## src/rtl/spi_master_multi.sv

```systemverilog
// 4-wire SPI master with runtime CPOL/CPHA, SCLK divider, variable length and NUM_CS selects.
// Define SPI_MASTER_LSB_FIRST_EN to add the i_Lsb_First port (LSB-first transfers).
module spi_master_multi #(
  parameter int   MAX_WIDTH           = 32,
  parameter int   NUM_CS              = 4,
  parameter int   DIV_WIDTH           = 16,
  parameter logic IDLE_VALUE_for_MOSI = 1'b0,
  localparam int  LEN_W               = $clog2(MAX_WIDTH + 1),
  localparam int  CS_W                = (NUM_CS > 1) ? $clog2(NUM_CS) : 1,
  localparam int  EDGE_W              = LEN_W + 1
) (
  input  logic                 c_Clk_High,
  input  logic                 i_Rst,
  input  logic                 i_Start,
  input  logic [MAX_WIDTH-1:0] i_Tx_Data,
  input  logic [LEN_W-1:0]     i_Xfer_Len,
  input  logic [CS_W-1:0]      i_Cs_Sel,
  input  logic                 i_Cpol,
  input  logic                 i_Cpha,
  input  logic [DIV_WIDTH-1:0] i_Clk_Div,
`ifdef SPI_MASTER_LSB_FIRST_EN
  input  logic                 i_Lsb_First,
`endif
  output logic                 o_Busy,
  output logic                 o_Done,
  output logic [MAX_WIDTH-1:0] o_Rx_Data,
  output logic                 o_SPI_Clk,
  output logic [NUM_CS-1:0]    o_SPI_CS_n,
  output logic                 o_SPI_MOSI,
  input  logic                 i_SPI_MISO
);

  typedef enum logic [1:0] {IDLE, LEAD, XFER, TRAIL} state_t;

  state_t               state, state_next;
  logic [DIV_WIDTH-1:0] tick_cnt, div_reg;
  logic [MAX_WIDTH-1:0] tx_reg, rx_sr, rx_data;
  logic [LEN_W-1:0]     len_reg, bit_cnt, len_in, first_idx;
  logic [EDGE_W-1:0]    edge_cnt;
  logic [NUM_CS-1:0]    cs_n, cs_dec_n;
  logic                 cpol_reg, cpha_reg, lsb_reg, lsb_in;
  logic                 sclk, mosi, busy, done;
  logic                 tick, leading, last_edge, sample_edge;

`ifdef SPI_MASTER_LSB_FIRST_EN
  assign lsb_in = i_Lsb_First;
`else
  assign lsb_in = 1'b0;
`endif

  function automatic logic pick_bit(input logic [MAX_WIDTH-1:0] word,
                                    input logic [LEN_W-1:0] idx);
    logic [MAX_WIDTH-1:0] sh;
    sh = word >> idx;
    return sh[0];
  endfunction

  function automatic logic [LEN_W-1:0] bit_index(input logic lsb,
                                                 input logic [LEN_W-1:0] len,
                                                 input logic [LEN_W-1:0] k);
    return lsb ? k : (len - k - 1'b1);
  endfunction

  // LSB-first receive inserts at the top of the len field so the word ends right-aligned.
  function automatic logic [MAX_WIDTH-1:0] shift_in(input logic [MAX_WIDTH-1:0] sr,
                                                    input logic bit_in,
                                                    input logic lsb,
                                                    input logic [LEN_W-1:0] len);
    logic [MAX_WIDTH-1:0] ins;
    ins    = '0;
    ins[0] = bit_in;
    if (lsb) return (sr >> 1) | (ins << (len - 1'b1));
    return {sr[MAX_WIDTH-2:0], bit_in};
  endfunction

  assign tick        = (tick_cnt == '0);
  assign leading     = ~edge_cnt[0];
  assign last_edge   = (edge_cnt == ({len_reg, 1'b0} - EDGE_W'(1)));
  assign sample_edge = leading ^ cpha_reg;
  assign first_idx   = bit_index(lsb_in, len_in, '0);

  always_comb begin
    len_in = i_Xfer_Len;
    if (i_Xfer_Len == '0 || i_Xfer_Len > LEN_W'(MAX_WIDTH))
      len_in = LEN_W'(MAX_WIDTH);
  end

  // An out-of-range select matches no line, so every CS_n stays high.
  always_comb begin
    cs_dec_n = '1;
    for (int i = 0; i < NUM_CS; i++)
      if (i_Cs_Sel == CS_W'(i)) cs_dec_n[i] = 1'b0;
  end

  always_ff @(posedge c_Clk_High) begin
    if (i_Rst) state <= IDLE;
    else       state <= state_next;
  end

  always_comb begin
    state_next = state;
    case (state)
      IDLE:    if (i_Start)           state_next = LEAD;
      LEAD:    if (tick)              state_next = XFER;
      XFER:    if (tick && last_edge) state_next = TRAIL;
      TRAIL:   if (tick)              state_next = IDLE;
      default:                        state_next = IDLE;
    endcase
  end

  always_ff @(posedge c_Clk_High) begin
    if (i_Rst) begin
      busy     <= 1'b0;
      done     <= 1'b0;
      rx_data  <= '0;
      sclk     <= 1'b0;
      cs_n     <= '1;
      mosi     <= IDLE_VALUE_for_MOSI;
      tick_cnt <= '0;
      div_reg  <= '0;
      tx_reg   <= '0;
      rx_sr    <= '0;
      len_reg  <= '0;
      bit_cnt  <= '0;
      edge_cnt <= '0;
      cpol_reg <= 1'b0;
      cpha_reg <= 1'b0;
      lsb_reg  <= 1'b0;
    end else begin
      done <= 1'b0;
      if (state == IDLE) begin
        sclk <= i_Cpol;
        cs_n <= '1;
        mosi <= IDLE_VALUE_for_MOSI;
        if (i_Start) begin
          busy     <= 1'b1;
          tx_reg   <= i_Tx_Data;
          len_reg  <= len_in;
          cpol_reg <= i_Cpol;
          cpha_reg <= i_Cpha;
          div_reg  <= i_Clk_Div;
          lsb_reg  <= lsb_in;
          tick_cnt <= i_Clk_Div;
          cs_n     <= cs_dec_n;
          rx_sr    <= '0;
          bit_cnt  <= '0;
          edge_cnt <= '0;
          if (!i_Cpha) mosi <= pick_bit(i_Tx_Data, first_idx);
        end
      end else begin
        tick_cnt <= tick ? div_reg : (tick_cnt - 1'b1);
        if (tick && state == XFER) begin
          sclk     <= ~sclk;
          edge_cnt <= edge_cnt + 1'b1;
          if (sample_edge) begin
            rx_sr <= shift_in(rx_sr, i_SPI_MISO, lsb_reg, len_reg);
          end else if (cpha_reg) begin
            mosi    <= pick_bit(tx_reg, bit_index(lsb_reg, len_reg, bit_cnt));
            bit_cnt <= bit_cnt + 1'b1;
          end else if (!last_edge) begin
            mosi    <= pick_bit(tx_reg, bit_index(lsb_reg, len_reg, bit_cnt + 1'b1));
            bit_cnt <= bit_cnt + 1'b1;
          end
        end else if (tick && state == TRAIL) begin
          sclk    <= cpol_reg;
          cs_n    <= '1;
          mosi    <= IDLE_VALUE_for_MOSI;
          rx_data <= rx_sr;
          done    <= 1'b1;
          busy    <= 1'b0;
        end
      end
    end
  end

  assign o_Busy     = busy;
  assign o_Done     = done;
  assign o_Rx_Data  = rx_data;
  assign o_SPI_Clk  = sclk;
  assign o_SPI_CS_n = cs_n;
  assign o_SPI_MOSI = mosi;

endmodule

```

## config.mk

```make
export PLATFORM = asap7
export DESIGN_NAME = spi_master_multi
export DESIGN_NICKNAME = d
export VERILOG_FILES = /design/src/rtl/spi_master_multi.sv
export SDC_FILE = /design/constraint.sdc
export NUM_CORES = 1
export LEC_CHECK = 0
export ABC_CLOCK_PERIOD_IN_PS = 660
export BUFFER_PORTS_ARGS = -buffer_cell BUFx3_ASAP7_75t_R
export CORE_AREA = 1 1 19.1 14.8
export CORNER = WC
export DETAILED_ROUTE_END_ITERATION = 6
export DIE_AREA = 0 0 20.1 15.8
export GPL_ROUTABILITY_DRIVEN = 0
export PLACE_DENSITY = 0.82
export SYNTH_ARGS = -nofsm -noshare
export SYNTH_HDL_FRONTEND = slang
export SYNTH_SLANG_ARGS = --single-unit
```

## constraint.sdc

```tcl
# times in ps, capacitances in fF
create_clock -name c_Clk_High -period 660 [get_ports c_Clk_High]
set_input_delay 33 -clock c_Clk_High [delete_from_list [all_inputs] [get_ports c_Clk_High]]
set_output_delay 33 -clock c_Clk_High [all_outputs]
set_load 3 [all_outputs]
```

==> metrics.csv, run 1 <==
metric,value,unit
finalSetupViolations,1,
detailed_place_hpwl,1720,um
firstDrtPassIters,4,
hold_viol,0,
path_class,reg -> reg,
timing.final.ws_setup,-10.6,ps
synthArstFlopShare,0,%
arrival,769,ps
pin_count,102,
drive_gt1_share,49.6,%
clkTransAtPathRegs,25,ps
postPlaceCellArea,132,um2
ys_seq_elements,159,
synth_nets,1067,
violations,negative setup slack,
synth_ff_type,DFFHQNx1,
grt_pass1_vias,8488,
place_ws,-6.99,ps
status,finished with violations,
start_kind,flop,
grt_pass1_wl,4050,um
start_util,53.3,%
nFillCells,1105,
crit_required,758,ps
wl_m2,1020,um
wl_m3,1130,um
postCtsResizedCells,0,
placementRows,50,
max_slew.worst_pin.slew,312,ps
finalCritPeriodShare,102,%
slew_violations,0,
cts_root_buffer,BUFx4,
syn_inst,1001,
die_y,15.8,um
skew,8.12,ps
maxCapViolCount,0,
slew_headroom,2.48,%
rsz0062_at_grt,yes,
drt.antenna.violating_nets,0,
cts-buffers-inserted,17,
dr_total_vias,9354,
grt_overflow,0,
fp.dieW,20.1,um
grt_max_degree,108,
layout.nets,1196,
wl_m4,289,um
wl_per_cell,2.03,um
core-area,243,um2
grt_util_all_layers,9.73,%
antenna_cells,0,
clkSinkCount,159,
drt_iter0_markers,378,
cts_tree,done,
power_density,4100,nW/um2
worstSetupEndpointType,flop,
yosysUniqueCellTypes,47,
dieArea,318,um2
syn_area,130,um2
leakage,1930,nW
yosysWarningCount,1,
clkLatencyLatePin,126,ps
cp_max_fo,8,
cts_buffer_depth,2,
drc,0,
avgSynthCellArea,0.130,um2
peakVddDrop,1.97,mV
period_needed,671,ps
port_buffers,101,
fin_area,148,um2
yosysSeqAreaShare,35.7,%
via_per_inst,7.53,
max_freq,1490,MHz
synthToLayoutAreaGrowth,14.0,%
hold_class,in -> reg,
drt-total-wl,2520,um
cts-htree-levels,4,
## where the power goes
| group | total (mW) | internal, mW | switching [mW] | leakage, nW |
|---|---|---|---|---|
| Sequential | 0.250 | 0.240 | 0.00952 | 422 |
| Clock | 0.228 | 0.134 | 0.0936 | 122 |
| Combinational | 0.130 | 0.0692 | 0.0594 | 1380 |
## what timing repair did
action	in CTS	in global routing
setup endpoints to repair	1	1
hold endpoints to repair	79	0
hold buffers	122	0
setup buffers	1	0
## final cells by class
class	instances	area [um2]	share of cell area (%)
Timing Repair Buffer	260	20.8	14.0
Sequential cell	159	46.4	31.3
Clock buffer	23	5.03	3.40
Tap cell	100	2.92	1.97
Inverter	78	3.47	2.34
Multi-Input combinational cell	614	67.9	45.8
Clock inverter	9	1.60	1.08
## kinds of logic (layout without fill, tap and decap cells)
kind of cell	after synthesis	after routing	synth area share (%)
DFF	159	159	35.7
and+or+nand+nor	300	300	21.5
adders and majority gates	7	7	0.932
buffers and inverters	228	370	12.1
AOI/OAI and AO/OA	272	272	25.4
xor gates and xnor gates	35	35	4.34
## routing by layer
metal / vias up / global-route usage [%] / part of all wire, %
M1: 3667 / - / -
M4: 87 / 3.07 / 11
M3: 625 / 17.6 / 45
M7: - / 0 / 0
M6: 0 / 0.0980 / 0.040
M5: 2 / 2.63 / 3.4
M2: 4973 / 24.4 / 40
## per-stage QoR
| step | power, mW | std cells | utilization [%] | hold WS, ps | setup TNS [ps] |
|---|---|---|---|---|---|
| after floorplan | 0.364 | 1001 | - | 56.8 | -0.683 |
| after CTS | 0.607 | 1243 | 60.8 | 1.56 | -10.7 |
| after global routing | 0.623 | 1243 | 60.8 | 0.122 | -24.5 |
| after detailed placement | 0.376 | 1088 | 54.4 | 83.1 | -6.99 |
| after global placement | 0.375 | 1088 | 54.4 | 82.8 | -0.897 |
| final | 0.607 | 1243 | 60.8 | 5.74 | -10.6 |
## synth_stat cells (3+ instances only)
library cell / n / area share, %
AND4x1: 12 / 0.94
NAND3x1: 6 / 0.74
BUFx2: 105 / 5.9
XNOR2x2: 24 / 3.0
AND3x2: 3 / 0.24
OR2x2: 14 / 0.94
AO32x1: 8 / 0.72
BUFx6f: 5 / 0.56
AND5x1: 7 / 0.63
AO21x1: 35 / 2.4
NAND2x1: 112 / 7.5
MAJx2: 3 / 0.30
OR4x1: 3 / 0.24
OAI21x1: 12 / 1.1
OR5x1: 4 / 0.36
AND3x1: 32 / 2.2
NOR2x1: 18 / 1.2
OAI22x1: 35 / 3.9
AND2x2: 61 / 4.1
AO222x2: 7 / 0.94
XOR2x2: 9 / 1.1
AOI211x1: 10 / 1.3
DFFHQNx1: 159 / 36
AOI21x1: 6 / 0.54
OR3x1: 20 / 1.3
OA21x2: 30 / 2.4
FAx1: 4 / 0.63
INVx1: 78 / 2.6
BUFx3: 36 / 2.4
OA211x2: 109 / 9.8
AO221x1: 14 / 1.6
## critical path, cell delays in order, from the launching register on
cell	delay [ps]
DFFHQNx1	96
BUFx6f	39
NOR2x2	20
XNOR2x2	63
BUFx2	35
FAx1	72
NAND2x1	40
OAI21x1	47
AND5x1	52
AO21x1	34
OR5x1	68
AO221x1	52
NAND3x1	24
## cells in the final DEF (no fill, tap or decap), types with 24 or more instances in the layout
cell type	count
BUFx2	154
XNOR2x2	24
BUFx3	102
DFFHQNx1	159
OA21x2	30
NAND2x1	112
AND2x2	61
INVx1	76
AO21x1	34
OA211x2	109
AND3x1	32
OAI22x1	35
## worst paths after layout
check | start | end | slack [ps] | depth (start not counted)
max | bit_cnt[0] | o_SPI_MOSI | -11 | 12
min | i_Clk_Div[3] | div_reg[3] | 6 | 4
max reg2reg | bit_cnt[0] | o_SPI_MOSI | -11 | 12
min reg2reg | bit_cnt[4] | bit_cnt[4] | 85 | 1
Note: power is estimated with default switching activity, not from simulation.
==> run 2: changes to the inputs <==
--- a/config.mk
+++ b/config.mk
@@ -6,7 +6,7 @@
 export NUM_CORES = 1
 export LEC_CHECK = 0
 export ABC_CLOCK_PERIOD_IN_PS = 660
-export BUFFER_PORTS_ARGS = -buffer_cell BUFx3_ASAP7_75t_R
+export BUFFER_PORTS_ARGS = -buffer_cell BUFx4_ASAP7_75t_R
 export CORE_AREA = 1 1 19.1 14.8
 export CORNER = WC
 export DETAILED_ROUTE_END_ITERATION = 6
==> run 2 against run 1 <==
The flow still finishes with violations (negative setup slack). Power shrank 1.3%. First-iteration DRC count decreased by 6.6%. Critical endpoint unchanged. Wire length grew 2.4%. Fmax grew 1.6%. Worst setup slack better by 10 ps. Utilization is 0.49 points higher. Global-route usage increased by 0.29 points. Final area grew 0.81%. Flip-flop and latch count did not move. Combinational power about the same. Die area is the same.
==> metrics.csv, run 2 (same netlist as run 1, synthesis figures left out) <==
metric,value,unit,change
cts-htree-levels,4,,unchanged
slew_headroom,8.11,%,+5.6 points
port_buffers,101,,unchanged
cts_buffer_depth,2,,unchanged
grt_pass1_vias,8457,,-0.37%
start_util,53.3,%,unchanged
place_ws,-8.35,ps,-1.36 ps
cpPeakStageDelay,114,ps,+18 ps
crit_buf_inv,0,,-2
arrival,759,ps,-10 ps
grt_util_all_layers,10.0,%,+0.29 points
die_y,15.8,um,unchanged
clkLatencyLatePin,127,ps,about the same
crit_family,simple AND/OR/NAND/NOR gates,,
fin_util,61.3,%,+0.49 points
multi_input_area,67.9,um2,unchanged
maxCapViolCount,0,,unchanged
clkSinkCount,159,,unchanged
grt_pass1_wl,4150,um,+2.3%
drt_iter0_markers,353,,-6.6%
violations,negative setup slack,,
worstSetupEndpointType,flop,,
final_common_cell,DFFHQNx1,,
fin_hold_ws,8.24,ps,+2.50 ps
dr_total_vias,9322,,-0.34%
slew_violations,0,,unchanged
postCtsResizedCells,0,,unchanged
drc,0,,unchanged
max_slew.worst_pin.slew,294,ps,-18.0 ps
finalNonFillerCells,1239,,-0.32%
drive_gt1_share,49.4,%,-0.18 points
drt-total-wl,2580,um,+2.4%
fp.dieW,20.1,um,unchanged
hold_class,in -> reg,,
power_density,4020,nW/um2,-2.1%
path_class,reg -> reg,,
cp.depth,12,,unchanged
leakage,1960,nW,+2.0%
crit_required,759,ps,about the same
synthToLayoutAreaGrowth,14.9,%,
period_needed,660,ps,-10.3 ps
finalCritPeriodShare,100,%,-1.6 points
layout.nets,1192,,-0.33%
placementRows,50,,unchanged
detailed_place_hpwl,1770,um,+2.8%
antenna_cells,0,,unchanged
cts-buffers-inserted,17,,unchanged
nFillCells,1133,,+2.5%
finalSetupViolations,1,,unchanged
worstPathCellList,NOR2x2 -> XNOR2x2 -> MAJx2 -> MAJx2 -> FAx1 -> XNOR2x2 -> AO21x1 -> OR3x1 -> AND2x6 -> OR3x1 -> AO221x1 -> NAND3x1,,
cp_max_fo,7,,-1
via_per_inst,7.52,,about the same
hold_depth,4,,unchanged
drt.antenna.violating_nets,0,,unchanged
rsz0062_at_grt,yes,,
pin_count,102,,unchanged
r2r_cells,12,,unchanged
timing.final.ws_setup,-0.313,ps,+10.3 ps
skew,8.31,ps,+0.190 ps
cts_tree,done,,
start_kind,flop,,
cts_root_buffer,BUFx4,,
wl_per_cell,2.08,um,+2.7%
final_cell_mix,"DFFHQNx1, BUFx2, NAND2x1, OA211x2, BUFx4",,
max_freq,1510,MHz,+1.6%
clkTransAtPathRegs,25,ps,about the same
peakVddDrop,1.67,mV,-15%
final-seq-area,46.4,um2,unchanged
power,0.600,mW,-1.3%
firstDrtPassIters,4,,unchanged
status,finished with violations,,
grt_overflow,0,,unchanged
core-area,243,um2,unchanged
hold_viol,0,,unchanged
grt_max_degree,84,,-22%
dieArea,318,um2,unchanged
slowest_stage,DFFHQNx1,,
ff2ff_setup_slack,-0.3,ps,+10 ps
dp.cells,1091,,+0.28%
## run 2: worst reg2reg max path, stage by stage (launching register included)
cell and delay (ps):
DFFHQNx1 114, NOR2x2 32, XNOR2x2 63, MAJx2 46, MAJx2 46, FAx1 35
XNOR2x2 65, AO21x1 34, OR3x1 46, AND2x6 38, OR3x1 41, AO221x1 51
NAND3x1 23
## run 2: through the flow
step	setup TNS (ps)	instance area, um2
finish	-0.313	149
global route	-14.5	149
CTS	0	149
detailed placement	-8.35	134
global placement	-2.86	134
floorplan	-0.683	130
## run 2: repair_timing
item / in CTS / in global routing
gates cloned: 0 / 0
pin swaps: 0 / 1
hold buffers: 113 / 0
endpoints found under the setup margin: 1 / 1
endpoints found under the hold margin: 72 / 0
setup buffers: 2 / 1
## run 2: final cells by class
type / instances / share of cell area [%]
clock buffers: 23 / 3.18
clock inverters: 9 / 1.22
inverters: 78 / 2.33
flip-flops and latches: 159 / 31.1
repair buffers: 256 / 14.8
well taps: 100 / 1.95
multi-input cells: 614 / 45.5
## run 2: metal layers
layer	global-route usage, %	vias to the layer above	wire length (um)
M3	18.4	638	1170
M7	0	-	0
M5	2.50	0	80
M2	24.4	4944	1000
M6	0	0	0
M4	3.85	83	324
M1	-	3657	-
## run 2: report_power, final
part | internal [mW] | leakage (nW) | total, mW | switching (mW)
Combinational | 0.0698 | 1430 | 0.130 | 0.0591
Clock | 0.125 | 115 | 0.219 | 0.0938
Sequential | 0.240 | 422 | 0.250 | 0.00986
## run 2: final timing paths
kind | startpoint | to
min reg2reg | bit_cnt[4] | bit_cnt[4]
min | i_Xfer_Len[4] | len_reg[4]
max | bit_cnt[1] | o_SPI_MOSI
max reg2reg | bit_cnt[1] | o_SPI_MOSI
